--- src/rtl/switch_debouncer_if.sv ---
// switch_debouncer_if: raw switch pins in, debounced levels and edge pulses out
interface switch_debouncer_if #(
  parameter int NUM_SW = 2
);
  logic [NUM_SW-1:0] i_switch;
  logic [NUM_SW-1:0] o_switch;
  logic [NUM_SW-1:0] o_rise;
  logic [NUM_SW-1:0] o_fall;
  modport master (output i_switch, input o_switch, input o_rise, input o_fall);
  modport slave (input i_switch, output o_switch, output o_rise, output o_fall);
endinterface

--- src/rtl/switch_debouncer.sv ---
// switch_debouncer: per-channel 2-flop synchronizer, settle counter and FSM producing clean levels and edge pulses
module switch_debouncer #(
  parameter int NUM_SW          = 2,
  parameter int DEBOUNCE_CYCLES = 1000000
) (
  input logic            i_clk,
  input logic            i_reset,
  switch_debouncer_if.slave sw
);
  localparam int CW = $clog2(DEBOUNCE_CYCLES);
  localparam logic [CW-1:0] LAST = CW'(DEBOUNCE_CYCLES - 1);
  typedef enum logic {STABLE, SETTLING} state_t;
  for (genvar g = 0; g < NUM_SW; g++) begin : g_ch
    logic          r_sync1, r_sync2, r_sw, r_rise, r_fall;
    logic [CW-1:0] r_cnt;
    state_t        r_state;
    always_ff @(posedge i_clk or posedge i_reset) begin
      if (i_reset) begin
        r_sync1 <= 1'b0;
        r_sync2 <= 1'b0;
        r_sw    <= 1'b0;
        r_rise  <= 1'b0;
        r_fall  <= 1'b0;
        r_cnt   <= '0;
        r_state <= STABLE;
      end else begin
        r_sync1 <= sw.i_switch[g];
        r_sync2 <= r_sync1;
        r_rise  <= 1'b0;
        r_fall  <= 1'b0;
        r_cnt   <= '0;
        if (r_state == STABLE) begin
          r_state <= (r_sync2 != r_sw) ? SETTLING : STABLE;
        end else if (r_sync2 == r_sw) begin
          r_state <= STABLE;
        end else if (r_cnt == LAST) begin
          // sync2 differs from the accepted level here, so the new level alone picks the pulse
          r_sw    <= r_sync2;
          r_rise  <= r_sync2;
          r_fall  <= ~r_sync2;
          r_state <= STABLE;
        end else begin
          r_cnt <= r_cnt + 1'b1;
        end
      end
    end
    assign sw.o_switch[g] = r_sw;
    assign sw.o_rise[g]   = r_rise;
    assign sw.o_fall[g]   = r_fall;
  end
endmodule

--- src/flat_wrapper.sv ---
// flat-port wrapper written by rule: the top's interface ports become plain ports
module switch_debouncer_flat 
#(
  parameter int NUM_SW          = 2,
  parameter int DEBOUNCE_CYCLES = 1000000
)
  (i_clk, i_reset, sw_i_switch, sw_o_switch, sw_o_rise, sw_o_fall);
  switch_debouncer_if #(.NUM_SW(NUM_SW)) sw_i ();
  input logic i_clk;
  input logic i_reset;
  input wire logic [$bits(sw_i.i_switch)-1:0] sw_i_switch;
  output wire logic [$bits(sw_i.o_switch)-1:0] sw_o_switch;
  output wire logic [$bits(sw_i.o_rise)-1:0] sw_o_rise;
  output wire logic [$bits(sw_i.o_fall)-1:0] sw_o_fall;
  assign sw_i.i_switch = sw_i_switch;
  assign sw_o_switch = sw_i.o_switch;
  assign sw_o_rise = sw_i.o_rise;
  assign sw_o_fall = sw_i.o_fall;
  switch_debouncer #(.NUM_SW(NUM_SW), .DEBOUNCE_CYCLES(DEBOUNCE_CYCLES)) u_core (.i_clk(i_clk), .i_reset(i_reset), .sw(sw_i));
endmodule
--- config.mk ---
export PLATFORM = ihp-sg13g2
export DESIGN_NAME = switch_debouncer_flat
export DESIGN_NICKNAME = d
export VERILOG_FILES = /design/src/rtl/switch_debouncer_if.sv /design/src/rtl/switch_debouncer.sv /design/src/flat_wrapper.sv
export SDC_FILE = /design/constraint.sdc
export NUM_CORES = 1
export LEC_CHECK = 0
export CELL_PAD_IN_SITES_DETAIL_PLACEMENT = 0
export CELL_PAD_IN_SITES_GLOBAL_PLACEMENT = 2
export CORE_MARGIN = 18
export CORE_UTILIZATION = 45
export CTS_BUF_LIST = sg13g2_buf_4
export DETAILED_ROUTE_END_ITERATION = 16
export DONT_BUFFER_PORTS = 1
export HOLD_SLACK_MARGIN = 0.1
export PLACE_DENSITY_LB_ADDON = 0.1
export SLEW_MARGIN = 0
export SYNTH_ARGS = -nofsm -noshare
export SYNTH_HDL_FRONTEND = slang
export SYNTH_SLANG_ARGS = --single-unit
--- constraint.sdc ---
create_clock -name i_clk -period 3.7 [get_ports i_clk]
set_input_delay 0.555 -clock i_clk [delete_from_list [all_inputs] [get_ports i_clk]]
set_output_delay 0.555 -clock i_clk [all_outputs]
set_load 0.01 [all_outputs]
==> reports/metrics.cfg <==
[synthesis]
synth.top_cell.area_share_pct=56.0
syn_avg_cell_area_um2=18.4
ys_seq_area_share_pct=56.0
yosys_warnings=1
yosysUniqueCellTypes=26
synthCells=247
synth_top_cell_by_area=dfrbpq_1
syn_nets=251
synthTopCellsByArea=dfrbpq_1 (56%), xnor2_1 (4.5%), or3_1 (3.9%)
synth_seq_cells=52
ys_top_cells_by_count=dfrbpq_1 (52), nor2_1 (21), o21ai_1 (15)
yosysMostFrequentCell=dfrbpq_1
ys.flop_type=dfrbpq_1
syn_area_um2=4550

[sta]
setup_ws_ns=2.14
setup_violations=0
layout_min_cycle_time_ns=1.56
drv_fanout=0
maxSlewHeadroom_pct=83.4
rsz0062_at_grt=no
tightestPinTransition_ns=0.417
hold_violations=0
report.final.slew_viol_count=0
fmax_ghz=0.641
tns_ns=0
skew_ns=0.00600
period_share_pct=42.2

[clocking]
cts_setup_buffers=0
cts.path.max_buffers=2
cts_tree=built
ctsHtreeMaxLevel=3
hold_buffers=0
cts_made_buffers=9
postCtsResizedCells=0
cts-root-buf=buf_4
insertion_delay_ns=0.24
clk_pin_slew_ns=0.05
cts.sinks=52

[grt]
grt_antenna_before_repair=0
grt_pass1_vias=1877
grt_pass1_wl_mm=11.2
grt_use_total_pct=5.36
overflow=0
grt_max_degree=9

[worst_hold_path]
hold_start=u_core.g_ch[1].r_sync1$_DFF_PP0_
hold_class=register to register

[floorplan]
die_h_um=137
io_pins=10
fp-row-count=26
design.die.area_um2=18600
dieWidth_um=137
n_tap_cell=0
start_util_pct=46.3
coreArea_um2=9810

[critical_path]
cp_cell_sequence=nand4_1 > or4_1 > buf_1 > or3_1 > a221oi_1
crit_path_max_fanout=8
cp-startpoint=u_core.g_ch[1].r_cnt[0]$_DFF_PP0_
cp.arrival_ns=1.65
critPathKind=register to register
cp-end-kind=register
slowest_stage=nand4_1
critPathLaunchType=register
crit_required_ns=3.79
critPathTopFamily=simple AND/OR/NAND/NOR gates
path_buf_inv=1
crit_path_max_incr_delay_ns=0.35
regToRegStartpoint=u_core.g_ch[1].r_cnt[0]$_DFF_PP0_

[detailed_routing]
vias=1779
dr.first_iter.drc_count=117
viasPerCell=6.84
ant_nets=0
drc_errors=0
detail_route.wirelength_mm=6.45
dr.pass1.iters=4
wire_per_inst_um=24.8

[pwr]
vdd_drop_max_mv=2.12
power_density_nw_per_um2=212
leakagePower_nw=338

[place]
gp_congestion=0.451
io_buffer_count=0
hpwl_mm=4.65
pre_cts_slack_ns=2.13

[finish]
syn2layout_area_growth_pct=3.19
fill_cells=554
antenna_cells=0
drive_gt1_share_pct=3.85
final_nets=262

[flow_run]
max_cap_viol_count=0

[outcome]
status=finished clean

[layer usage]
layer   wire length, um  up-vias  track usage, %
Metal5                0        -               0
Metal4              102        0               0
Metal3             3120       25            8.89
Metal2             3230      821            13.0
Metal1                -      933               -
[layout make-up]
class                   count  area, um^2  share of cell area, %
multi-input cells         170        1830                   39.1
repair buffers             13        94.3                   2.01
flip-flops and latches     52        2550                   54.3
clock inverters             4        21.8                  0.464
inverters                  12        65.3                   1.39
clock buffers               9         131                   2.78
[worst paths after layout]
check | end | slack, ns | depth (start not counted)
min in group asynchronous | u_core.g_ch[0].r_cnt[1]$_DFF_PP0_ | 0.55 | 1
setup / recovery | u_core.g_ch[1].r_cnt[18]$_DFF_PP0_ | 2.14 | 5
hold reg to reg | u_core.g_ch[1].r_sync2$_DFF_PP0_ | 0.20 | 0
setup reg to reg | u_core.g_ch[1].r_cnt[18]$_DFF_PP0_ | 2.14 | 5
hold / removal | u_core.g_ch[1].r_sync2$_DFF_PP0_ | 0.20 | 0
max in group asynchronous | u_core.g_ch[1].r_state$_DFF_PP0_ | 2.40 | 4
[flip-flops by register name, summed over array words and instances, names as in the netlist]
register,cells
u_core.g_ch.r_sw,2
u_core.g_ch.r_rise,2
u_core.g_ch.r_sync1,2
u_core.g_ch.r_fall,2
u_core.g_ch.r_cnt,40
u_core.g_ch.r_state,2
u_core.g_ch.r_sync2,2
[layout by cell type, fill, tap and decap left out, types with 10 or more instances in the layout]
| cell | count |
|---|---|
| dfrbpq_1 | 52 |
| nor2_1 | 21 |
| inv_1 | 16 |
| o21ai_1 | 15 |
| or3_1 | 14 |
| xnor2_1 | 14 |
| nand2_1 | 13 |
| buf_1 | 13 |
| nand4_1 | 11 |
| nand3_1 | 10 |
| nor3_1 | 10 |
| xor2_1 | 10 |
[logic make-up (layout without fill, tap and decap cells)]
group	Yosys count	count (layout)	synth area share, %
xor+xnor	24	24	7.66
mux	2	2	0.798
simple gates	114	114	24.9
buf+inv	25	38	3.67
flops	52	52	56.0
compound gates	30	30	6.94
[report_power, final]
| group | internal, W | switching, W |
|---|---|---|
| Clock | 0.0000930 | 0.000122 |
| Combinational | 0.00000379 | 0.0000124 |
| Sequential | 0.000760 | 0.00000288 |
| Total | 0.000856 | 0.000138 |
[through the flow]
step                      hold WS (ns)  instances  utilization (%)  power (W)  area (um^2)
final                            0.199        260             47.8   0.000994         4690
after global routing             0.210        260             47.8    0.00103         4690
after detailed placement         0.188        247             46.3   0.000790         4540
after global placement           0.190        247             46.3   0.000789         4540
after CTS                        0.200        260             47.8    0.00100         4690
after floorplan                  0.184        247                -   0.000784         4550
No activity file was read; power rests on OpenSTA's default activity.
